This run uses the IHP SG13G2 PDK with a modified .lib file. The gates' delay, capacitance and power values were changed, so the results differ from those of the original IHP SG13G2. The other PDK files (.lef, .gds, wire RC) are unchanged.

$ cat config.mk
export PLATFORM = ihp-sg13g2
export DESIGN_NAME = uart_tx_engine
export DESIGN_NICKNAME = d
export VERILOG_FILES = /design/src/rtl/uart_tx_engine.sv
export SDC_FILE = /design/constraint.sdc
export NUM_CORES = 1
export LEC_CHECK = 0
export BUFFER_PORTS_ARGS = -buffer_cell sg13g2_buf_2
export CAP_MARGIN = 20
export CELL_PAD_IN_SITES_DETAIL_PLACEMENT = 0
export CELL_PAD_IN_SITES_GLOBAL_PLACEMENT = 1
export CORE_MARGIN = 30
export CORE_UTILIZATION = 39
export CTS_CLUSTER_SIZE = 7
export DETAILED_ROUTE_END_ITERATION = 8
export LIB_FILES = /design/modified/sg13g2_stdcell_typ_1p20V_25C.lib
export PLACE_DENSITY = 0.78
export SLEW_MARGIN = 10
export SYNTH_ARGS = -nofsm -noshare
export SYNTH_HDL_FRONTEND = slang
export SYNTH_SLANG_ARGS = --single-unit
$ cat constraint.sdc
create_clock -name clk -period 1.1 [get_ports clk]
set_input_delay 0.22 -clock clk [delete_from_list [all_inputs] [get_ports clk]]
set_output_delay 0.22 -clock clk [all_outputs]
set_load 0.005 [all_outputs]
$ cat src/rtl/uart_tx_engine.sv
// UART transmitter: valid/ready byte input, start + 8 data bits (LSB first) +
// optional parity + 1 or 2 stop bits on a registered, idle-high tx line.
module uart_tx_engine #(
  parameter int CLKS_PER_BIT = 16
) (
  input  logic       clk,
  input  logic       rst,
  input  logic       c_valid,
  input  logic [3:0] c_addr,
  input  logic [7:0] c_data,
  output logic       c_ready,
  input  logic [7:0] in_data,
  input  logic       in_valid,
  output logic       in_ready,
  output logic       tx,
  output logic       busy,
  output logic       tx_done
);

  localparam int CW = (CLKS_PER_BIT > 1) ? $clog2(CLKS_PER_BIT) : 1;
  localparam logic [CW-1:0] LAST = CW'(CLKS_PER_BIT - 1);

  localparam logic [3:0] ADDR_PARITY = 4'b0101;
  localparam logic [3:0] ADDR_STOP   = 4'b0110;

  typedef enum logic [2:0] {
    S_IDLE,
    S_START,
    S_DATA,
    S_PARITY,
    S_STOP
  } state_t;

  state_t          state, state_n;
  logic [CW-1:0]   cnt, cnt_n;
  logic [2:0]      idx, idx_n;
  logic [7:0]      shreg, shreg_n;
  logic            par, par_n;
  logic            tx_q, tx_n;
  logic [1:0]      parity_mode, parity_mode_n;
  logic            stop2, stop2_n;

  logic            bit_end;
  logic            parity_on;
  logic            cfg_we;
  logic            cfg_unused;

  assign c_ready    = (state == S_IDLE);
  assign in_ready   = (state == S_IDLE);
  assign busy       = (state != S_IDLE);
  assign tx         = tx_q;
  assign cfg_we     = c_valid && c_ready;
  assign bit_end    = (cnt == LAST);
  assign parity_on  = parity_mode[0] ^ parity_mode[1];
  assign cfg_unused = ^c_data[7:2];

  // Config only changes in IDLE, so the registered values are frozen for the
  // whole frame; a write in the accept cycle lands before the first bit needs it.
  assign tx_done = (state == S_STOP) && bit_end && (!stop2 || idx[0]);

  // NOTE: every *_n signal takes its hold value first so no path leaves it unassigned (no latches).
  always_comb begin
    state_n       = state;
    cnt_n         = bit_end ? '0 : cnt + 1'b1;
    idx_n         = idx;
    shreg_n       = shreg;
    par_n         = par;
    tx_n          = tx_q;
    parity_mode_n = parity_mode;
    stop2_n       = stop2;

    if (cfg_we) begin
      if (c_addr == ADDR_PARITY) parity_mode_n = c_data[1:0];
      if (c_addr == ADDR_STOP)   stop2_n       = c_data[0];
    end

    unique case (state)
      S_IDLE: begin
        cnt_n = '0;
        idx_n = '0;
        tx_n  = 1'b1;
        if (in_valid) begin
          state_n = S_START;
          shreg_n = in_data;
          par_n   = ^in_data;
          tx_n    = 1'b0;
        end
      end
      S_START: begin
        if (bit_end) begin
          state_n = S_DATA;
          idx_n   = '0;
          tx_n    = shreg[0];
        end
      end
      S_DATA: begin
        if (bit_end) begin
          shreg_n = {1'b0, shreg[7:1]};
          if (idx == 3'd7) begin
            idx_n = '0;
            if (parity_on) begin
              state_n = S_PARITY;
              tx_n    = par ^ parity_mode[1];
            end else begin
              state_n = S_STOP;
              tx_n    = 1'b1;
            end
          end else begin
            idx_n = idx + 1'b1;
            tx_n  = shreg[1];
          end
        end
      end
      S_PARITY: begin
        if (bit_end) begin
          state_n = S_STOP;
          idx_n   = '0;
          tx_n    = 1'b1;
        end
      end
      S_STOP: begin
        tx_n = 1'b1;
        if (bit_end) begin
          if (stop2 && !idx[0]) begin
            idx_n = 3'd1;
          end else begin
            state_n = S_IDLE;
            idx_n   = '0;
          end
        end
      end
      default: begin
        state_n = S_IDLE;
        tx_n    = 1'b1;
      end
    endcase
  end

  // NOTE: state registers use non-blocking assignments; reset is synchronous and covers every register.
  always_ff @(posedge clk) begin
    if (rst) begin
      state       <= S_IDLE;
      cnt         <= '0;
      idx         <= '0;
      shreg       <= '0;
      par         <= 1'b0;
      tx_q        <= 1'b1;
      parity_mode <= 2'b00;
      stop2       <= 1'b0;
    end else begin
      state       <= state_n;
      cnt         <= cnt_n;
      idx         <= idx_n;
      shreg       <= shreg_n;
      par         <= par_n;
      tx_q        <= tx_n;
      parity_mode <= parity_mode_n;
      stop2       <= stop2_n;
    end
  end

endmodule

$ cat ihp-sg13g2_excerpts/config.mk
# Excerpt of ihp-sg13g2/config.mk
# The design's config.mk overrides what is set with ?=.
export DONT_USE_CELLS += \
sg13g2_lgcp_1 \
sg13g2_sighold \
sg13g2_slgcp_1 \
sg13g2_dfrbp_2
export CORE_MARGIN ?= 17.5
export PLACE_DENSITY ?= 0.65
export MIN_ROUTING_LAYER    ?= Metal2
export MAX_ROUTING_LAYER    ?= Metal5
$ cat ihp-sg13g2_excerpts/tech.lef
# Excerpt of ihp-sg13g2/lef/sg13g2_tech.lef
LAYER Metal1
  TYPE ROUTING ;
  DIRECTION HORIZONTAL ;
  PITCH 0.42 ;
  WIDTH 0.16 ;
END Metal1
LAYER Metal2
  TYPE ROUTING ;
  DIRECTION VERTICAL ;
  PITCH 0.48 ;
  WIDTH 0.20 ;
END Metal2
LAYER Metal3
  TYPE ROUTING ;
  DIRECTION HORIZONTAL ;
  PITCH 0.42 ;
  WIDTH 0.20 ;
END Metal3
LAYER Metal4
  TYPE ROUTING ;
  DIRECTION VERTICAL ;
  PITCH 0.48 ;
  WIDTH 0.20 ;
END Metal4
LAYER Metal5
  TYPE ROUTING ;
  DIRECTION HORIZONTAL ;
  PITCH 0.42 ;
  WIDTH 0.20 ;
END Metal5
# Excerpt of ihp-sg13g2/lef/sg13g2_stdcell.lef
SITE CoreSite
  CLASS CORE ;
  SIZE 0.48 BY 3.78 ;
END CoreSite
$ cat ihp-sg13g2_excerpts/setRC.tcl
# Excerpt of ihp-sg13g2/setRC.tcl
# Resistance in kohm and capacitance in pF, per um of wire. Final timing uses extracted values instead.
set_layer_rc -layer Metal2 -resistance 2.53519E-03 -capacitance 1.69121E-04
set_layer_rc -layer Metal3 -resistance 1.54329E-03 -capacitance 1.82832E-04
set_layer_rc -layer Metal4 -resistance 6.31424E-04 -capacitance 1.66454E-04
set_layer_rc -layer Metal5 -resistance 6.84051E-04 -capacitance 8.57431E-05
set_wire_rc -signal -resistance 2.07259E-03 -capacitance 1.73072E-04
set_wire_rc -clock -resistance 2.48603E-03 -capacitance 1.44812E-04
$ cat ihp-sg13g2_excerpts/modified/cells.lib
/* Modified .lib (not the original IHP SG13G2 values) */
/* An excerpt, not the whole library; the values are the modified ones that the flow read. Cells:
   for some kinds of gate, the type with the most total area after synthesis (run 1). Some cells of
   the worst setup path after layout (run 1) are included. Some of that path's arcs have their delay
   table, with only the index points near the path's slews and loads. Of an arc's conditions, only
   those that set its delay on the path are kept. The other tables are samples, cut to their first
   index points. Other cells, attributes and tables are omitted. */
/* /design/modified/sg13g2_stdcell_typ_1p20V_25C.lib (modified) */
library (sg13g2_stdcell_typ_1p20V_25C) {
  delay_model : table_lookup;
  capacitive_load_unit (1,pf);
  leakage_power_unit : "1pW";
  time_unit : "1ns";
  voltage_unit : "1V";
  input_threshold_pct_fall : 50;
  input_threshold_pct_rise : 50;
  nom_voltage : 1.2;
  output_threshold_pct_fall : 50;
  output_threshold_pct_rise : 50;
  slew_lower_threshold_pct_fall : 20;
  slew_lower_threshold_pct_rise : 20;
  slew_upper_threshold_pct_fall : 80;
  slew_upper_threshold_pct_rise : 80;
  power_lut_template (POWER_7x7ds1) {
    variable_1 : input_transition_time;
    variable_2 : total_output_net_capacitance;
  }
  lu_table_template (TIMING_DELAY_7x7ds1) {
    variable_1 : input_net_transition;
    variable_2 : total_output_net_capacitance;
  }
  power_lut_template (passive_POWER_7x1ds1) {
    variable_1 : input_transition_time;
  }
  cell (sg13g2_a221oi_1) {
    area : 14.5152;
    cell_leakage_power : 165.749;
    pin (Y) {
      direction : "output";
      function : "!((A1*A2)+(B1*B2)+C1)";
      max_capacitance : 0.3;
      timing () {
        related_pin : "A1";
        timing_sense : negative_unate;
        timing_type : combinational;
        cell_rise (TIMING_DELAY_7x7ds1) {
          index_1 ("0.0186, 0.0966");
          index_2 ("0.001, 0.0234");
          values ( \
            "0.121741, 0.350379", \
            "0.154056, 0.385092" \
          );
        }
      }
      internal_power () {
        related_pin : "C1";
        rise_power (POWER_7x7ds1) {
          index_1 ("0.0186, 0.0966, 0.174");
          index_2 ("0.001, 0.0234");
          values ( \
            "0.00405965, 0.00440003", \
            "0.00390357, 0.0041397", \
            "0.0040502, 0.00414509" \
          );
        }
      }
    }
    pin (A1) {
      direction : "input";
      capacitance : 0.00261056;
      rise_capacitance : 0.0025883;
      fall_capacitance : 0.00263283;
    }
    pin (A2) {
      direction : "input";
      capacitance : 0.00264217;
      rise_capacitance : 0.00268467;
      fall_capacitance : 0.00259969;
    }
    pin (B1) {
      direction : "input";
      capacitance : 0.00257359;
      rise_capacitance : 0.00256626;
      fall_capacitance : 0.00258091;
    }
    pin (B2) {
      direction : "input";
      capacitance : 0.00265812;
      rise_capacitance : 0.00271502;
      fall_capacitance : 0.00260123;
    }
    pin (C1) {
      direction : "input";
      capacitance : 0.00251319;
      rise_capacitance : 0.00258137;
      fall_capacitance : 0.00244502;
    }
  }
  cell (sg13g2_and2_1) {
    area : 9.072;
    cell_leakage_power : 141.738;
    pin (X) {
      direction : "output";
      function : "(A*B)";
      max_capacitance : 0.3;
    }
    pin (A) {
      direction : "input";
      capacitance : 0.00249171;
      rise_capacitance : 0.00249348;
      fall_capacitance : 0.00248993;
    }
    pin (B) {
      direction : "input";
      capacitance : 0.0024854;
      rise_capacitance : 0.00253771;
      fall_capacitance : 0.00243309;
    }
  }
  cell (sg13g2_and4_2) {
    area : 16.3296;
    pin (X) {
      direction : "output";
      function : "(A*B*C*D)";
      max_capacitance : 0.6;
      timing () {
        related_pin : "C";
        timing_sense : positive_unate;
        timing_type : combinational;
        cell_rise (TIMING_DELAY_7x7ds1) {
          index_1 ("0.0186, 0.0966, 0.174");
          index_2 ("0.001, 0.0468");
          values ( \
            "0.162461, 0.260182", \
            "0.191172, 0.289614", \
            "0.214366, 0.313946" \
          );
        }
      }
    }
    pin (A) {
      direction : "input";
      capacitance : 0.0023262;
      rise_capacitance : 0.00231765;
      fall_capacitance : 0.00233475;
    }
    pin (B) {
      direction : "input";
      capacitance : 0.00244273;
      rise_capacitance : 0.00248109;
      fall_capacitance : 0.00240438;
    }
    pin (C) {
      direction : "input";
      capacitance : 0.00244058;
      rise_capacitance : 0.00248801;
      fall_capacitance : 0.00239315;
    }
    pin (D) {
      direction : "input";
      capacitance : 0.00244716;
      rise_capacitance : 0.00250381;
      fall_capacitance : 0.0023905;
    }
  }
  cell (sg13g2_buf_1) {
    area : 7.2576;
    cell_leakage_power : 92.6663;
    pin (X) {
      direction : "output";
      function : "A";
      max_capacitance : 0.3;
    }
    pin (A) {
      direction : "input";
      capacitance : 0.00294241;
      rise_capacitance : 0.00298055;
      fall_capacitance : 0.00290427;
    }
  }
  cell (sg13g2_buf_2) {
    area : 9.072;
    pin (X) {
      direction : "output";
      function : "A";
      max_capacitance : 0.6;
      timing () {
        related_pin : "A";
        timing_sense : positive_unate;
        timing_type : combinational;
        cell_rise (TIMING_DELAY_7x7ds1) {
          index_1 ("0.0186, 0.0966, 0.174");
          index_2 ("0.001, 0.0468");
          values ( \
            "0.044294, 0.0996996", \
            "0.0738716, 0.130131", \
            "0.0930091, 0.150439" \
          );
        }
      }
    }
    pin (A) {
      direction : "input";
      capacitance : 0.00340504;
      rise_capacitance : 0.0034619;
      fall_capacitance : 0.00334818;
    }
  }
  cell (sg13g2_buf_8) {
    area : 23.5872;
    pin (X) {
      direction : "output";
      function : "A";
      max_capacitance : 2.4;
      timing () {
        related_pin : "A";
        timing_sense : positive_unate;
        timing_type : combinational;
        cell_rise (TIMING_DELAY_7x7ds1) {
          index_1 ("0.0186, 0.0966");
          index_2 ("0.001, 0.1872, 0.312");
          values ( \
            "0.0441376, 0.101682, 0.136337", \
            "0.074006, 0.132479, 0.167016" \
          );
        }
      }
    }
    pin (A) {
      direction : "input";
      capacitance : 0.0111355;
      rise_capacitance : 0.0113215;
      fall_capacitance : 0.0109495;
    }
  }
  cell (sg13g2_dfrbpq_1) {
    area : 48.9888;
    cell_leakage_power : 408.413;
    pin (Q) {
      direction : "output";
      function : "IQ";
      max_capacitance : 0.3;
    }
    pin (CLK) {
      direction : "input";
      capacitance : 0.00271429;
      rise_capacitance : 0.00290996;
      fall_capacitance : 0.002486;
      internal_power () {
        rise_power (passive_POWER_7x1ds1) {
          index_1 ("0.0186, 0.0966, 0.174");
          values ( \
            "0.0123724, 0.0119398, 0.0119693" \
          );
        }
      }
    }
    pin (D) {
      direction : "input";
      capacitance : 0.00139123;
      rise_capacitance : 0.00138134;
      fall_capacitance : 0.00140113;
    }
    pin (RESET_B) {
      direction : "input";
      capacitance : 0.00498493;
      rise_capacitance : 0.00499466;
      fall_capacitance : 0.00497681;
    }
    ff (IQ,IQN) {
      clear : "RESET_B'";
      clocked_on : "CLK";
      next_state : "D";
    }
  }
  cell (sg13g2_dfrbpq_2) {
    area : 50.8032;
    pin (Q) {
      direction : "output";
      function : "IQ";
      max_capacitance : 0.6;
      timing () {
        related_pin : "CLK";
        timing_sense : non_unate;
        timing_type : rising_edge;
        cell_rise (TIMING_DELAY_7x7ds1) {
          index_1 ("0.0186, 0.0966");
          index_2 ("0.001, 0.0468");
          values ( \
            "0.1993, 0.284702", \
            "0.243983, 0.329374" \
          );
        }
      }
    }
    pin (CLK) {
      direction : "input";
      capacitance : 0.00272348;
      rise_capacitance : 0.00291949;
      fall_capacitance : 0.0024948;
    }
    pin (D) {
      direction : "input";
      capacitance : 0.00139481;
      rise_capacitance : 0.00138506;
      fall_capacitance : 0.00140458;
    }
    pin (RESET_B) {
      direction : "input";
      capacitance : 0.00502811;
      rise_capacitance : 0.00503826;
      fall_capacitance : 0.00501965;
    }
    ff (IQ,IQN) {
      clear : "RESET_B'";
      clocked_on : "CLK";
      next_state : "D";
    }
  }
  cell (sg13g2_inv_1) {
    area : 5.4432;
    cell_leakage_power : 43.4722;
    pin (Y) {
      direction : "output";
      function : "!(A)";
      max_capacitance : 0.3;
      timing () {
        related_pin : "A";
        timing_sense : negative_unate;
        timing_type : combinational;
        cell_rise (TIMING_DELAY_7x7ds1) {
          index_1 ("0.0186, 0.0966");
          index_2 ("0.001, 0.0234, 0.039");
          values ( \
            "0.01748, 0.0721624, 0.108916", \
            "0.0338584, 0.108272, 0.146491" \
          );
        }
      }
    }
    pin (A) {
      direction : "input";
      capacitance : 0.00321154;
      rise_capacitance : 0.0032695;
      fall_capacitance : 0.0031536;
    }
  }
  cell (sg13g2_mux2_1) {
    area : 18.144;
    cell_leakage_power : 307.924;
    pin (X) {
      direction : "output";
      function : "(!S*A0)+(S*A1)";
      max_capacitance : 0.3;
      timing () {
        related_pin : "A0";
        timing_sense : positive_unate;
        timing_type : combinational;
        cell_rise (TIMING_DELAY_7x7ds1) {
          index_1 ("0.0186, 0.0966");
          index_2 ("0.001, 0.0234");
          values ( \
            "0.0653205, 0.123709", \
            "0.0946831, 0.153347" \
          );
        }
      }
    }
    pin (A0) {
      direction : "input";
      capacitance : 0.00297519;
      rise_capacitance : 0.00302062;
      fall_capacitance : 0.00292975;
    }
    pin (A1) {
      direction : "input";
      capacitance : 0.00308653;
      rise_capacitance : 0.00313178;
      fall_capacitance : 0.00304128;
    }
    pin (S) {
      direction : "input";
      capacitance : 0.00540383;
      rise_capacitance : 0.00545335;
      fall_capacitance : 0.00535431;
    }
  }
  cell (sg13g2_nand2_1) {
    area : 7.2576;
    cell_leakage_power : 93.4324;
    pin (Y) {
      direction : "output";
      function : "!(A*B)";
      max_capacitance : 0.3;
      timing () {
        related_pin : "A";
        timing_sense : negative_unate;
        timing_type : combinational;
        cell_rise (TIMING_DELAY_7x7ds1) {
          index_1 ("0.0186, 0.0966, 0.174");
          index_2 ("0.001, 0.0234, 0.039");
          values ( \
            "0.0222636, 0.0851231, 0.127494", \
            "0.0428315, 0.126923, 0.170805", \
            "0.0530957, 0.160042, 0.209165" \
          );
        }
      }
    }
    pin (A) {
      direction : "input";
      capacitance : 0.00386715;
      rise_capacitance : 0.00392304;
      fall_capacitance : 0.00381125;
    }
    pin (B) {
      direction : "input";
      capacitance : 0.00399068;
      rise_capacitance : 0.00414868;
      fall_capacitance : 0.00383267;
    }
  }
  cell (sg13g2_nor2_1) {
    area : 7.2576;
    pin (Y) {
      direction : "output";
      function : "!(A+B)";
      max_capacitance : 0.3;
      timing () {
        related_pin : "B";
        timing_sense : negative_unate;
        timing_type : combinational;
        cell_rise (TIMING_DELAY_7x7ds1) {
          index_1 ("0.0186, 0.0966");
          index_2 ("0.001, 0.0234");
          values ( \
            "0.0233928, 0.110803", \
            "0.0384901, 0.134104" \
          );
        }
      }
    }
    pin (A) {
      direction : "input";
      capacitance : 0.00377044;
      rise_capacitance : 0.0037351;
      fall_capacitance : 0.00380578;
    }
    pin (B) {
      direction : "input";
      capacitance : 0.00361963;
      rise_capacitance : 0.00371103;
      fall_capacitance : 0.00352822;
    }
  }
  cell (sg13g2_nor3_1) {
    area : 9.072;
    cell_leakage_power : 122.658;
    pin (Y) {
      direction : "output";
      function : "!(A+B+C)";
      max_capacitance : 0.3;
      internal_power () {
        related_pin : "C";
        rise_power (POWER_7x7ds1) {
          index_1 ("0.0186, 0.0966, 0.174");
          index_2 ("0.001, 0.0234");
          values ( \
            "0.00330499, 0.00366853", \
            "0.00315479, 0.00342985", \
            "0.00328582, 0.0033678" \
          );
        }
      }
    }
    pin (A) {
      direction : "input";
      capacitance : 0.00373362;
      rise_capacitance : 0.00368296;
      fall_capacitance : 0.00378426;
    }
    pin (B) {
      direction : "input";
      capacitance : 0.0037476;
      rise_capacitance : 0.00373569;
      fall_capacitance : 0.00375953;
    }
    pin (C) {
      direction : "input";
      capacitance : 0.00359446;
      rise_capacitance : 0.00369046;
      fall_capacitance : 0.00349846;
    }
  }
  cell (sg13g2_o21ai_1) {
    area : 9.072;
    cell_leakage_power : 138.038;
    pin (Y) {
      direction : "output";
      function : "!((A1+A2)*B1)";
      max_capacitance : 0.3;
      timing () {
        related_pin : "B1";
        timing_sense : negative_unate;
        timing_type : combinational;
        when : "(!A1 * A2)";
        cell_fall (TIMING_DELAY_7x7ds1) {
          index_1 ("0.0186, 0.0966");
          index_2 ("0.001, 0.0234");
          values ( \
            "0.0216781, 0.0890489", \
            "0.0364363, 0.117083" \
          );
        }
      }
    }
    pin (A1) {
      direction : "input";
      capacitance : 0.00451788;
      rise_capacitance : 0.004642;
      fall_capacitance : 0.00439375;
    }
    pin (A2) {
      direction : "input";
      capacitance : 0.0044764;
      rise_capacitance : 0.0047269;
      fall_capacitance : 0.0042259;
    }
    pin (B1) {
      direction : "input";
      capacitance : 0.0043009;
      rise_capacitance : 0.00442149;
      fall_capacitance : 0.00418032;
    }
  }
  cell (sg13g2_or2_1) {
    area : 9.072;
    cell_leakage_power : 90.767;
    pin (X) {
      direction : "output";
      function : "(A+B)";
      max_capacitance : 0.3;
      timing () {
        related_pin : "A";
        timing_sense : positive_unate;
        timing_type : combinational;
        cell_rise (TIMING_DELAY_7x7ds1) {
          index_1 ("0.0186, 0.0966");
          index_2 ("0.001, 0.0234, 0.039");
          values ( \
            "0.0665127, 0.144362, 0.195613", \
            "0.110366, 0.188833, 0.240147" \
          );
        }
      }
    }
    pin (A) {
      direction : "input";
      capacitance : 0.0021725;
      rise_capacitance : 0.00216418;
      fall_capacitance : 0.00218081;
    }
    pin (B) {
      direction : "input";
      capacitance : 0.00202147;
      rise_capacitance : 0.00206708;
      fall_capacitance : 0.00197584;
    }
  }
  cell (sg13g2_tiehi) {
    area : 7.2576;
    cell_leakage_power : 64.4534;
    pin (L_HI) {
      direction : "output";
      function : "1";
    }
  }
  cell (sg13g2_xnor2_1) {
    area : 14.5152;
    cell_leakage_power : 153.866;
    pin (Y) {
      direction : "output";
      function : "!(A^B)";
      max_capacitance : 0.3;
      timing () {
        related_pin : "A";
        timing_sense : non_unate;
        timing_type : combinational;
        cell_rise (TIMING_DELAY_7x7ds1) {
          index_1 ("0.0186, 0.0966");
          index_2 ("0.001, 0.0234, 0.039");
          values ( \
            "0.0397092, 0.136083, 0.201733", \
            "0.0598146, 0.159566, 0.225482" \
          );
        }
      }
    }
    pin (A) {
      direction : "input";
      capacitance : 0.0075332;
      rise_capacitance : 0.00757767;
      fall_capacitance : 0.00748872;
    }
    pin (B) {
      direction : "input";
      capacitance : 0.00681834;
      rise_capacitance : 0.00684688;
      fall_capacitance : 0.00678979;
    }
  }
}
The following results are with the modified .lib, not the original.
**After elaboration in Yosys (flattened, before gate mapping)**

Cells that the tools add are included.

- Output and inout bits: 5
- Register bits after elaboration: 23
- Input port bits: 24
- Logic and storage cells: 74

- Reductions and logical operators: 21
- Muxes and demuxes: 25
- Bitwise logic cells: 2
- Add/subtract/negate cells: 2
- Equal/unequal tests: 16

Operators with widths:

| operator | count |
|---|---|
| 3-bit 2-to-1 mux | 12 |
| 8-bit 2-to-1 mux | 2 |
| 8-bit one-hot mux with 2 select lines | 1 |
| 3-bit one-hot mux with 5 select lines | 1 |
| 2-bit inequality test (second input constant) | 6 |
| 3-bit one-hot mux with 4 select lines | 1 |
| 4-bit by 3-bit equality test with 1-bit output (second input constant) | 2 |
| 8-bit XOR reduction | 1 |
| 1-bit 2-to-1 mux | 7 |
| 7-bit AND reduction | 1 |
| 3-bit by 2-bit equality test with 1-bit output (second input constant) | 2 |
| 3-bit equality test (second input constant) | 2 |
| 2-bit AND reduction | 3 |
| 3-bit AND reduction | 2 |
| 4-bit by 1-bit adder with 4-bit output (second input constant) | 1 |
| 4-bit equality test (second input constant) | 1 |
| 1-bit logical AND | 4 |
| 2-bit by 1-bit inequality test with 1-bit output (second input constant) | 2 |
| 1-bit one-hot mux with 4 select lines | 1 |
| 4-bit AND reduction | 1 |
| 4-bit nonzero test | 1 |
| 3-bit by 1-bit adder with 3-bit output (second input constant) | 1 |
| 3-bit by 1-bit equality test with 1-bit output (second input constant) | 1 |
| 3-bit logical NOT | 1 |
| other kinds (7) | 9 |

**Longest topological paths before layout**

Gate-level depths: netlist (run 1).

- Depth after elaboration: 5
- Gate-level depth with buffers: 5
- Mapped depth without buffers: 5

**Worst setup path after synthesis (run 1)**

No wires, ideal clock.

- Kind: flip-flop to flip-flop
- Start point: register cnt[0]
- End point: register idx[2]
- Arrival: 0.911 ns
- Data required time: 0.930 ns
- Cell stages (with the launch flop): 5
- Buffers on the path: 0
- Path slack: 0.019 ns
- Setup time: 0.170 ns
- Clock period less this slack: 1.081 ns
- Cells stage by stage: dfrbpq_1 nand4_1 nor3_2 nand4_1 a221oi_1

- Longest elaborated chain between the ends: 3
- Elaborated cells between the ends (all ways): 5
- Classes of those cells: eq/ne (4); reduce/logical (1)

Ends and longest elaborated chain:

| element | RTL line | source |
|---|---|---|
| start, declared | 35 | `logic [CW-1:0] cnt, cnt_n;` |
| start signal, assigned | 152 | `cnt <= cnt_n;` |
| 4-bit equality test * | 53 | `assign bit_end = (cnt == LAST);` |
| 2-bit by 1-bit inequality test with 1-bit output (no source line) or 2-bit inequality test (tied branches) | -- |  |
| 4-bit AND reduction (no source line) * | -- |  |
| end signal, assigned | 153 | `idx <= idx_n;` |
| end, declared | 36 | `logic [2:0] idx, idx_n;` |

Mark *: on every way between the ends. The rest lies on a longest branch, timed or not.
A chain may end at the register's enable or synchronous reset.

**Worst setup path after layout (run 1)**

- Start point: register cnt[2]
- End point: output port tx_done

- Longest elaborated chain between the ends: 3

Ends and longest elaborated chain:

| element | RTL line | source |
|---|---|---|
| 4-bit equality test | 53 |  |
| 1-bit logical AND (2 in series) | 59 | `assign tx_done = (state == S_STOP) && bit_end && (!stop2 \|\| idx[0]);` |
| end, declared | 17 | `output logic tx_done` |

Every way passes these cells.

**The excerpt's cells in the synthesized netlist (run 1)**

Cells by type:

| library cell | count | total area (sq um) |
|---|---|---|
| dfrbpq_1 | 23 | 1,126.7 |
| nor3_1 | 22 | 199.6 |
| a221oi_1 | 11 | 159.7 |
| xnor2_1 | 9 | 130.6 |
| inv_1 | 16 | 87.1 |
| o21ai_1 | 9 | 81.6 |
| nand2_1 | 8 | 58.1 |
| buf_1 | 7 | 50.8 |
| nor2_1 | 6 | 43.5 |
| and2_1 | 4 | 36.3 |
| buf_8 | 1 | 23.6 |
| mux2_1 | 1 | 18.1 |
| buf_2 | 1 | 9.1 |
| or2_1 | 1 | 9.1 |
| tiehi | 1 | 7.3 |
| types not in the excerpt (15) | 46 | 495.3 |
| total | 166 | 2,536.5 |

**Cell delays on the worst setup path of the routed design (run 1)**

With extracted wires. A load is pins plus wire; the timer also models wire resistance, so a delay can differ from the table's value at that load.

- Kind: flip-flop to output port
- Launch clock arrival: 0.1500 ns

Arc by arc:

| library cell | timing arc | transitions | input wire delay (ns) | slew at the input (ns) | load capacitance (pF) | cell delay (ns) | arrival at the output (ns) |
|---|---|---|---|---|---|---|---|
| dfrbpq_2 | CLK->Q | rise->rise | 0.0000 | 0.0335 | 0.0192 | 0.2417 | 0.3916 |
| and4_2 | C->X | rise->rise | 0.0004 | 0.0612 | 0.0195 | 0.2177 | 0.6097 |
| buf_8 | A->X | rise->rise | 0.0002 | 0.0715 | 0.0280 | 0.0727 | 0.6826 |
| o21ai_1 | B1->Y | rise->fall | 0.0004 | 0.0229 | 0.0092 | 0.0473 | 0.7303 |
| nor2_1 | B->Y | fall->rise | 0.0000 | 0.0504 | 0.0041 | 0.0420 | 0.7724 |
| buf_2 | A->X | rise->rise | 0.0000 | 0.0371 | 0.0082 | 0.0601 | 0.8324 |

- Arrival: 0.8326 ns
- Data required time: 0.8800 ns
- Path slack: 0.0474 ns

The following results are with the modified .lib, not the original.
==> results by group, run 1 <==
Worst setup path
  – Critical Path RT: 0.88 ns
  – Setup CP Type: reg -> out
  – CP max stage delay: 0.24 ns
  – R2R Setup Slk: 0.08 ns
  – CP Capture Point: tx_done
  – Crit-path slowest cell: dfrbpq_2
  – R2R Path End: shreg[3]
  – Cell breakdown of the critical path: and4_2, buf_8, o21ai_1, nor2_1, buf_2
  – Launching point of the worst reg2reg path: cnt[2]
  – Reg2Reg Depth: 5
  – CP startpoint: cnt[2]
  – CP arrival: 0.83 ns
  – Crit. End Element: primary output
  – CP Max Fanout: 6
  – Critical Path Start Type: register

STA
  – RSZ-0062 raised after global routing: yes
  – Worst-Margin Slew: 0.1851 ns
  – Setup TNS: 0 ns
  – Final WS setup: 0.04743 ns
  – Minimum clock period: 1.053 ns
  – Final Hold Fails: 0
  – Final period utilization: 95.69%
  – Pins over their fanout limit: 0
  – Hold Slack: 0.2261 ns
  – Clock skew: 0.004368 ns
  – Worst slew margin: 92.62%
  – Fmax achieved: 950.1 MHz
  – Final Slew Violations: 0
  – Setup-failing EPs final: 0

Clock tree
  – CTS tree: built
  – Skew-Pair Late Insertion Delay: 0.15 ns
  – CTS root buf: buf_4
  – Cts hold-fix bufs: 0
  – CTS HTree Levels: 2
  – Clk buf depth: 2
  – Clock-pin transition on the worst setup and hold timing paths: 0.03 ns
  – Sink Count: 23
  – CTS Buf Count: 5

Status
  – Status: completed

Placement
  – Placed Instances: 217
  – RePlAce Congestion: 0.4887
  – PortBufs: 22
  – Final HPWL DP: 4.115 mm
  – Placed Area: 0.002930 mm²
  – Place WS: 0.02438 ns

Global routing
  – Vias in the first global route: 1313
  – Largest net degree at the start of global routing: 9
  – Congestion Overflow GR: 0
  – Antenna violations before repair: 0
  – Global-route wire length before repair: 8.078 mm
  – Global Route Usage Sum: 3.651%

Routing
  – Initial drt markers: 83
  – Detailed-route wire length per cell: 23.12 µm
  – Routed Antenna Nets: 0
  – DRC viols: 0
  – Vias per inst: 5.852
  – First-pass detailed-route iteration total: 4
  – Detailed Route WL: 5.317 mm
  – Vias: 1346

Hold path
  – HP Class: in -> reg

Synth
  – Avg Inst Size Synth: 15.28 µm²
  – Ys flop type: dfrbpq_1
  – Seq cells post-synth: 23
  – Post-synth top area share: 44.42%
  – Synth top area cells: dfrbpq_1 (44%), nor3_1 (7.9%), a221oi_1 (6.3%)
  – Area leader, netlist: dfrbpq_1
  – Register area share after synthesis: 44.42%
  – Library cells used by synthesis: 30
  – Mapped Area: 0.002537 mm²
  – Mapped Cells: 166
  – Synth warn: 1

Floorplan
  – # rows: 21
  – Core area: 0.006363 mm²
  – Die height: 140.6 µm
  – Initial Utilization: 39.86%
  – Well tap count: 0
  – Die X: 140.6 µm
  – Die Area: 0.01978 mm²
  – IO Pins: 29

Power
  – P per Cell Area: 581.3 mW/mm²
  – Leakage power: 0.2302 µW
  – Worst VDD drop: 3.832 mV

Final layout
  – FF+latch area: 0.001136 mm²
  – Final Cell Area: 0.003123 mm²
  – Area Growth Syn to Fin: 23.10%
  – Finished Layout Cells: 230
  – Fin nets: 255
  – Ratio of cells with drive above 1 in the final layout: 19.57%
  – Multi-input logic area: 0.001248 mm²
  – Fillers: 381
  – Diodes inserted: 0

Run
  – Max cap viols: 0
==> worst min path at each step <==
stage,start,to,slack (ns),cells after the start
3_5_place_dp,shreg[2],shreg[2],0.35,2
5_1_grt,rst,parity_mode[1],0.23,2
6_report,rst,parity_mode[1],0.23,2
2_1_floorplan,shreg[7],shreg[7],0.33,2
4_1_cts,rst,parity_mode[1],0.22,2
3_3_place_gp,shreg[4],shreg[4],0.35,2
==> through the flow <==
step                utilization [%]  total power [µW]
floorplan                         -              1448
global placement              46.05              1502
detailed placement            46.05              1507
CTS                           47.53              1820
global route                  49.07              1873
finish                        49.07              1815
==> where the power goes <==
part / internal [µW] / switching [µW]
Combinational: 69.7 / 100
Clock: 120 / 197
Sequential: 1310 / 16.1
==> critical path: cells and delay by family (launching register included) <==
| family | cells | cell delay, ns |
|---|---|---|
| simple gates | 2 | 0.26 |
| flops | 1 | 0.24 |
| buf+inv | 2 | 0.13 |
| compound gates | 1 | 0.05 |
==> cell families (layout without fill, tap and decap cells) <==
logic type,after synthesis,in the layout,share of synthesized area (%)
multiplexers,1,1,0.7153
buffers and inverters,25,67,6.724
other,1,23,0.2861
AND/OR/NAND/NOR,66,66,25.11
flip-flops,23,23,44.42
XOR/XNOR,11,11,6.295
AO/OA/AOI/OAI,39,39,16.45
==> cell type report <==
type	instances	area share, %
clock buffer	6	2.557
inverter	16	2.789
multi-input combinational	117	39.98
sequential	23	36.37
tie	23	5.346
timing repair buffer	45	12.96
==> cell usage in the layout (no fill, tap or decap), types with 3 or more instances in the layout <==
| cell | instances |
|---|---|
| a21oi_1 | 17 |
| a221oi_1 | 11 |
| and2_1 | 4 |
| buf_1 | 19 |
| buf_2 | 25 |
| buf_4 | 5 |
| dfrbpq_1 | 18 |
| dfrbpq_2 | 5 |
| inv_1 | 16 |
| nand2_1 | 8 |
| nand2b_1 | 4 |
| nand3_1 | 4 |
| nand3b_1 | 3 |
| nor2_1 | 5 |
| nor3_1 | 22 |
| nor4_1 | 3 |
| o21ai_1 | 9 |
| tiehi | 23 |
| xnor2_1 | 9 |
==> synthesized netlist by cell type, types with 4 or more instances <==
library cell,number
nor3_1,22
inv_1,16
buf_1,7
a21oi_1,17
nand2b_1,4
dfrbpq_1,23
o21ai_1,9
nand3_1,4
nand2_1,8
and2_1,4
nor2_1,6
xnor2_1,9
a221oi_1,11
nor4_1,4
==> routing by layer <==
layer   track usage, %  part of all wire, %  wire length (µm)
Metal5               0                 0.13                 7
Metal4               0                  2.7               141
Metal3           5.245                   37              1978
Metal2           9.877                   60              3189
==> timing repair <==
action	in CTS	in global routing
endpoints found under the setup margin	1	10
resized for setup	5	8
endpoints found under the hold margin	0	0
setup buffers	0	7
pin swaps	1	4
==> registers in the layout (all words and copies together) (netlist names) <==
register / flops
shreg: 8
cnt: 4
idx: 3
state: 3
parity_mode: 2
par: 1
stop2: 1
tx: 1
Note: power is estimated with default switching activity, not from simulation.
==> inputs of run 2 (changes only) <==
--- a/config.mk
+++ b/config.mk
@@ -14,6 +14,7 @@
 export CTS_CLUSTER_SIZE = 7
 export DETAILED_ROUTE_END_ITERATION = 8
 export LIB_FILES = /design/modified/sg13g2_stdcell_typ_1p20V_25C.lib
+export MAX_ROUTING_LAYER = Metal4
 export PLACE_DENSITY = 0.78
 export SLEW_MARGIN = 10
 export SYNTH_ARGS = -nofsm -noshare
The following results are with the modified .lib, not the original.
==> results by group, run 2 (synthesis results as in run 1) <==
Status
  – Status: completed

Routing
  – Routed Antenna Nets: 0 (unchanged)
  – First-pass detailed-route iteration total: 4 (unchanged)
  – Initial drt markers: 87 (+4.8%)
  – Vias: 1334 (-0.89%)
  – DRC viols: 0 (unchanged)
  – Detailed Route WL: 5.427 mm (+2.1%)
  – Vias per inst: 5.800 (-0.89%)
  – Detailed-route wire length per cell: 23.60 µm (+2.1%)

Worst setup path
  – CP arrival: 0.84 ns (about the same)
  – Crit. End Element: primary output
  – Setup CP Type: reg -> out
  – CP Max Fanout: 6 (unchanged)
  – Critical Path RT: 0.88 ns (about the same)
  – Critical Path Start Type: register

STA
  – Worst slew margin: 90.86% (-1.8 points)
  – Final period utilization: 96.10% (+0.42 points)
  – Fmax achieved: 945.9 MHz (-0.43%)
  – Final WS setup: 0.04285 ns (-0.004588 ns)
  – Final Slew Violations: 0 (unchanged)
  – Worst-Margin Slew: 0.2291 ns (+0.04405 ns)
  – Setup-failing EPs final: 0 (unchanged)
  – Clock skew: 0.003708 ns (-0.0006604 ns)
  – Final Hold Fails: 0 (unchanged)
  – Hold Slack: 0.2269 ns (+0.0008750 ns)
  – Minimum clock period: 1.057 ns (+0.004587 ns)
  – Pins over their fanout limit: 0 (unchanged)
  – RSZ-0062 raised after global routing: yes

Global routing
  – Antenna violations before repair: 0 (unchanged)
  – Metal2 Usage GRT: 9.970% (+0.093 points)
  – Global Route Usage Sum: 5.073% (+1.4 points)
  – Global-route wire length before repair: 8.114 mm (+0.45%)
  – Grt Metal3 use: 5.209% (-0.036 points)
  – Largest net degree at the start of global routing: 9 (unchanged)
  – Gr busiest metal: Metal2
  – Metal4 GRT Util: 0% (unchanged)
  – Congestion Overflow GR: 0 (unchanged)
  – Vias in the first global route: 1324 (+0.84%)

Floorplan
  – Initial Utilization: 39.86% (unchanged)
  – # rows: 21 (unchanged)
  – Well tap count: 0 (unchanged)
  – IO Pins: 29 (unchanged)
  – Die X: 140.6 µm (unchanged)
  – Die height: 140.6 µm (unchanged)
  – Die Area: 0.01978 mm² (unchanged)
  – Core area: 0.006363 mm² (unchanged)

Final layout
  – Reg with most FFs: shreg
  – Diodes inserted: 0 (unchanged)
  – Fillers: 382 (+0.26%)
  – Fin nets: 255 (unchanged)
  – Largest register FFs: 8 (unchanged)
  – FF+latch area: 0.001138 mm² (+0.16%)
  – Area Growth Syn to Fin: 22.46%
  – Finished Layout Cells: 230 (unchanged)
  – Most frequent cells in the layout: buf_2 (24), tiehi (23), nor3_1 (22), buf_1 (21)
  – Top flop regs: shreg (8), cnt (4)
  – Commonest non-fill, non-tap cell in the layout: buf_2
  – Ratio of cells with drive above 1 in the final layout: 19.13% (-0.43 points)
  – Multi-input logic area: 0.001248 mm² (unchanged)

Clock tree
  – CTS root buf: buf_4
  – Clock-pin transition on the worst setup and hold timing paths: 0.03 ns (about the same)
  – CTS tree: built
  – Skew-Pair Late Insertion Delay: 0.15 ns (about the same)
  – Cts hold-fix bufs: 0 (unchanged)
  – Clk buf depth: 2 (unchanged)
  – CTS Buf Count: 5 (unchanged)
  – CTS HTree Levels: 2 (unchanged)
  – Sink Count: 23 (unchanged)

Placement
  – RePlAce Congestion: 0.5996 (+23%)
  – PortBufs: 22 (unchanged)
  – Final HPWL DP: 4.115 mm (unchanged)
  – Place WS: 0.02438 ns (unchanged)
  – Placed Instances: 217 (unchanged)

Power
  – Worst VDD drop: 3.830 mV (about the same)
  – P per Cell Area: 583.5 mW/mm² (+0.38%)
  – Leakage power: 0.2314 µW (+0.52%)

Run
  – Max cap viols: 0 (unchanged)

Hold path
  – HP Class: in -> reg
## run 2: cell types whose count changed in the layout (fill, tap and decap cells not counted)
cell | before | now
buf_1 | 19 | 21
buf_2 | 25 | 24
buf_8 | 2 | 1
dfrbpq_1 | 18 | 17
dfrbpq_2 | 5 | 6
## run 2: layout make-up
| type | instances | area share (%) |
|---|---|---|
| inverter | 16 | 2.804 |
| multi-input combinational | 117 | 40.19 |
| timing repair buffer | 45 | 12.44 |
| sequential | 23 | 36.62 |
| tie | 23 | 5.374 |
| clock buffer | 6 | 2.570 |
## run 2: what timing repair did
action | CTS | global route
endpoints found under the hold margin | 0 | 0
gates cloned | 0 | 0
setup buffers | 0 | 7
resized for setup | 5 | 8
pin swaps | 1 | 2
setup endpoints to repair | 1 | 10
## run 2: critical path: stages (launching register included)
cell and delay [ns]:
dfrbpq_2 0.24, and4_2 0.22, buf_8 0.07, o21ai_1 0.05, nor2_1 0.04, buf_2 0.06
## run 2: worst paths after layout
path | depth (start not counted) | slack, ns | end | start
max | 5 | 0.04 | tx_done | cnt[3]
min | 2 | 0.23 | parity_mode[1] | rst
max reg2reg | 5 | 0.04 | shreg[3] | cnt[3]
min reg2reg | 1 | 0.36 | state[1] | state[2]
## run 2: per-layer routing
| metal | wire length, µm | vias up |
|---|---|---|
| Metal1 | - | 717 |
| Metal2 | 3321 | 590 |
| Metal3 | 2015 | 27 |
| Metal4 | 90 | 0 |
| Metal5 | 0 | - |
## run 2: report_power, final
group | internal [µW] | switching, µW
Combinational | 69.8 | 101
Clock | 119 | 192
Sequential | 1310 | 16.6
Total | 1500 | 310
## run 2: per-stage QoR
step	cell area, µm²	utilization (%)	total power, µW	setup TNS [ns]
CTS	3025	47.53	1820	0
finish	3106	48.82	1813	0
global route	3106	48.82	1874	-0.02244
global placement	2930	46.05	1502	0
floorplan	2696	-	1448	0
detailed placement	2930	46.05	1507	0
==> inputs of run 3 (changes only) <==
--- a/config.mk
+++ b/config.mk
@@ -16,6 +16,7 @@
 export LIB_FILES = /design/modified/sg13g2_stdcell_typ_1p20V_25C.lib
 export MAX_ROUTING_LAYER = Metal4
 export PLACE_DENSITY = 0.78
+export REMOVE_ABC_BUFFERS = 1
 export SLEW_MARGIN = 10
 export SYNTH_ARGS = -nofsm -noshare
 export SYNTH_HDL_FRONTEND = slang
The following results are with the modified .lib, not the original.
==> results by group, run 3 (synthesis results as in run 1) <==
STA
  – Worst-Margin Slew: 0.1832 ns (-0.04589 ns)
  – Fmax achieved: 946.2 MHz (about the same)
  – Setup-failing EPs final: 0 (unchanged)
  – Minimum clock period: 1.057 ns (-0.0003098 ns)
  – Hold Slack: 0.2135 ns (-0.01339 ns)
  – Final WS setup: 0.04316 ns (+0.0003098 ns)
  – Final Hold Fails: 0 (unchanged)
  – Pins over their fanout limit: 0 (unchanged)
  – RSZ-0062 raised after global routing: yes
  – Final Slew Violations: 0 (unchanged)
  – Final period utilization: 96.08% (about the same)
  – Clock skew: 0.0007911 ns (-0.002916 ns)
  – Worst slew margin: 92.69% (+1.8 points)

Clock tree
  – CTS HTree Levels: 2 (unchanged)
  – Skew-Pair Late Insertion Delay: 0.15 ns (about the same)
  – CTS tree: built
  – Sink Count: 23 (unchanged)
  – CTS root buf: buf_4
  – CTS Buf Count: 5 (unchanged)
  – Cts hold-fix bufs: 0 (unchanged)
  – Clock-pin transition on the worst setup and hold timing paths: 0.03 ns (about the same)
  – Clk buf depth: 2 (unchanged)

Power
  – Leakage power: 0.2317 µW (+0.12%)
  – P per Cell Area: 580.1 mW/mm² (-0.59%)
  – Tot Pwr: 1802 µW (-0.59%)
  – Worst VDD drop: 5.640 mV (+47%)

Final layout
  – Largest register FFs: 8 (unchanged)
  – Finished Layout Cells: 228 (-0.87%)
  – Area Growth Syn to Fin: 22.46% (unchanged)
  – Ratio of cells with drive above 1 in the final layout: 19.30% (+0.17 points)
  – Multi-input logic area: 0.001246 mm² (-0.14%)
  – Reg with most FFs: shreg
  – Top flop regs: shreg (8), cnt (4)
  – Diodes inserted: 0 (unchanged)
  – Commonest non-fill, non-tap cell in the layout: buf_2
  – Most frequent cells in the layout: buf_2 (25), tiehi (23), nor3_1 (22), dfrbpq_1 (18)
  – Fillers: 386 (+1.0%)
  – Fin nets: 253 (-0.78%)
  – FF+latch area: 0.001136 mm² (-0.16%)

Routing
  – DRC viols: 0 (unchanged)
  – Detailed-route wire length per cell: 22.27 µm (-5.6%)
  – Initial drt markers: 48 (-45%)
  – First-pass detailed-route iteration total: 4 (unchanged)
  – Routed Antenna Nets: 0 (unchanged)
  – Vias: 1300 (-2.5%)
  – Metal4 WL: 97 µm (+7.8%)
  – Vias per inst: 5.702 (-1.7%)
  – Metal2 wire length: 2.875 mm (-13%)
  – Routed wl Metal3: 2.104 mm (+4.4%)
  – Detailed Route WL: 5.077 mm (-6.4%)

Global routing
  – Global-route wire length before repair: 8.100 mm (-0.17%)
  – Vias in the first global route: 1363 (+2.9%)
  – Global Route Usage Sum: 5.080% (+0.0070 points)
  – Congestion Overflow GR: 0 (unchanged)
  – Antenna violations before repair: 0 (unchanged)
  – Largest net degree at the start of global routing: 9 (unchanged)

Hold path
  – HP Class: in -> reg

Worst setup path
  – Setup CP Type: reg -> reg
  – Critical Path Start Type: register
  – CP arrival: 1.07 ns (+0.23 ns)
  – CP Max Fanout: 8 (+2)
  – Critical Path RT: 1.12 ns (+0.24 ns)
  – Crit. End Element: register

Placement
  – RePlAce Congestion: 0.6231 (+3.9%)
  – Final HPWL DP: 4.112 mm (about the same)
  – Placed Instances: 221 (+1.8%)
  – PortBufs: 22 (unchanged)
  – Place WS: 0.03662 ns (+0.01223 ns)

Floorplan
  – Well tap count: 0 (unchanged)
  – Core area: 0.006363 mm² (unchanged)
  – # rows: 21 (unchanged)
  – Die height: 140.6 µm (unchanged)
  – Initial Utilization: 39.86% (unchanged)
  – Die Area: 0.01978 mm² (unchanged)
  – Die X: 140.6 µm (unchanged)
  – IO Pins: 29 (unchanged)

Status
  – Status: completed

Run
  – Max cap viols: 0 (unchanged)
==> run 3: cell count changes in the layout (fill, tap and decap cells not counted) <==
cell | before | now
buf_1 | 21 | 17
and4_1 | 0 | 1
and4_2 | 1 | 0
buf_2 | 24 | 25
buf_8 | 1 | 2
dfrbpq_1 | 17 | 18
dfrbpq_2 | 6 | 5
==> run 3: layout make-up <==
class	instances	area share (%)
clock buffers	6	2.570
repair buffers	43	12.56
inverters	16	2.804
tie cells	23	5.374
multi-input cells	117	40.13
flip-flops and latches	23	36.57
==> run 3: timing repair <==
action                                  CTS  global route
endpoints found under the setup margin    1             4
gates resized for setup                   4             7
pin swaps                                 0             3
setup buffers                             0             1
==> run 3: worst paths after layout <==
| path | from | end | slack, ns | cells past startpoint |
|---|---|---|---|---|
| worst max-delay path | cnt[0] | shreg[5] | 0.04 | 5 |
| worst min-delay path | rst | parity_mode[0] | 0.21 | 2 |
| worst max register to register | cnt[0] | shreg[5] | 0.04 | 5 |
| worst min register to register | state[2] | state[0] | 0.36 | 1 |
==> run 3: stage by stage <==
| step | utilization (%) | TNS (ns) | instance area (µm²) |
|---|---|---|---|
| floorplan | - | -0.2364 | 2613 |
| global placement | 46.79 | 0 | 2977 |
| detailed placement | 46.79 | 0 | 2977 |
| CTS | 48.16 | 0 | 3065 |
| global route | 48.82 | -0.02208 | 3106 |
| finish | 48.82 | 0 | 3106 |
==> run 3: metal layers <==
layer   track usage, %  share of wire, %
Metal5               -                 0
Metal3           5.711                41
Metal2           9.205                57
Metal4          0.1391               1.9
==> run 3: worst max-delay path, stage by stage, from the launching register on <==
cell and delay (ns):
dfrbpq_2 0.23, and4_1 0.21, nand3_1 0.10, buf_1 0.13, a221oi_1 0.20, nor3_1 0.05
==> run 3: where the power goes <==
part           total (µW)  switching [µW]  internal [µW]
logic                 171             101           69.8
clock network         301             181            119
registers            1330            17.0           1310
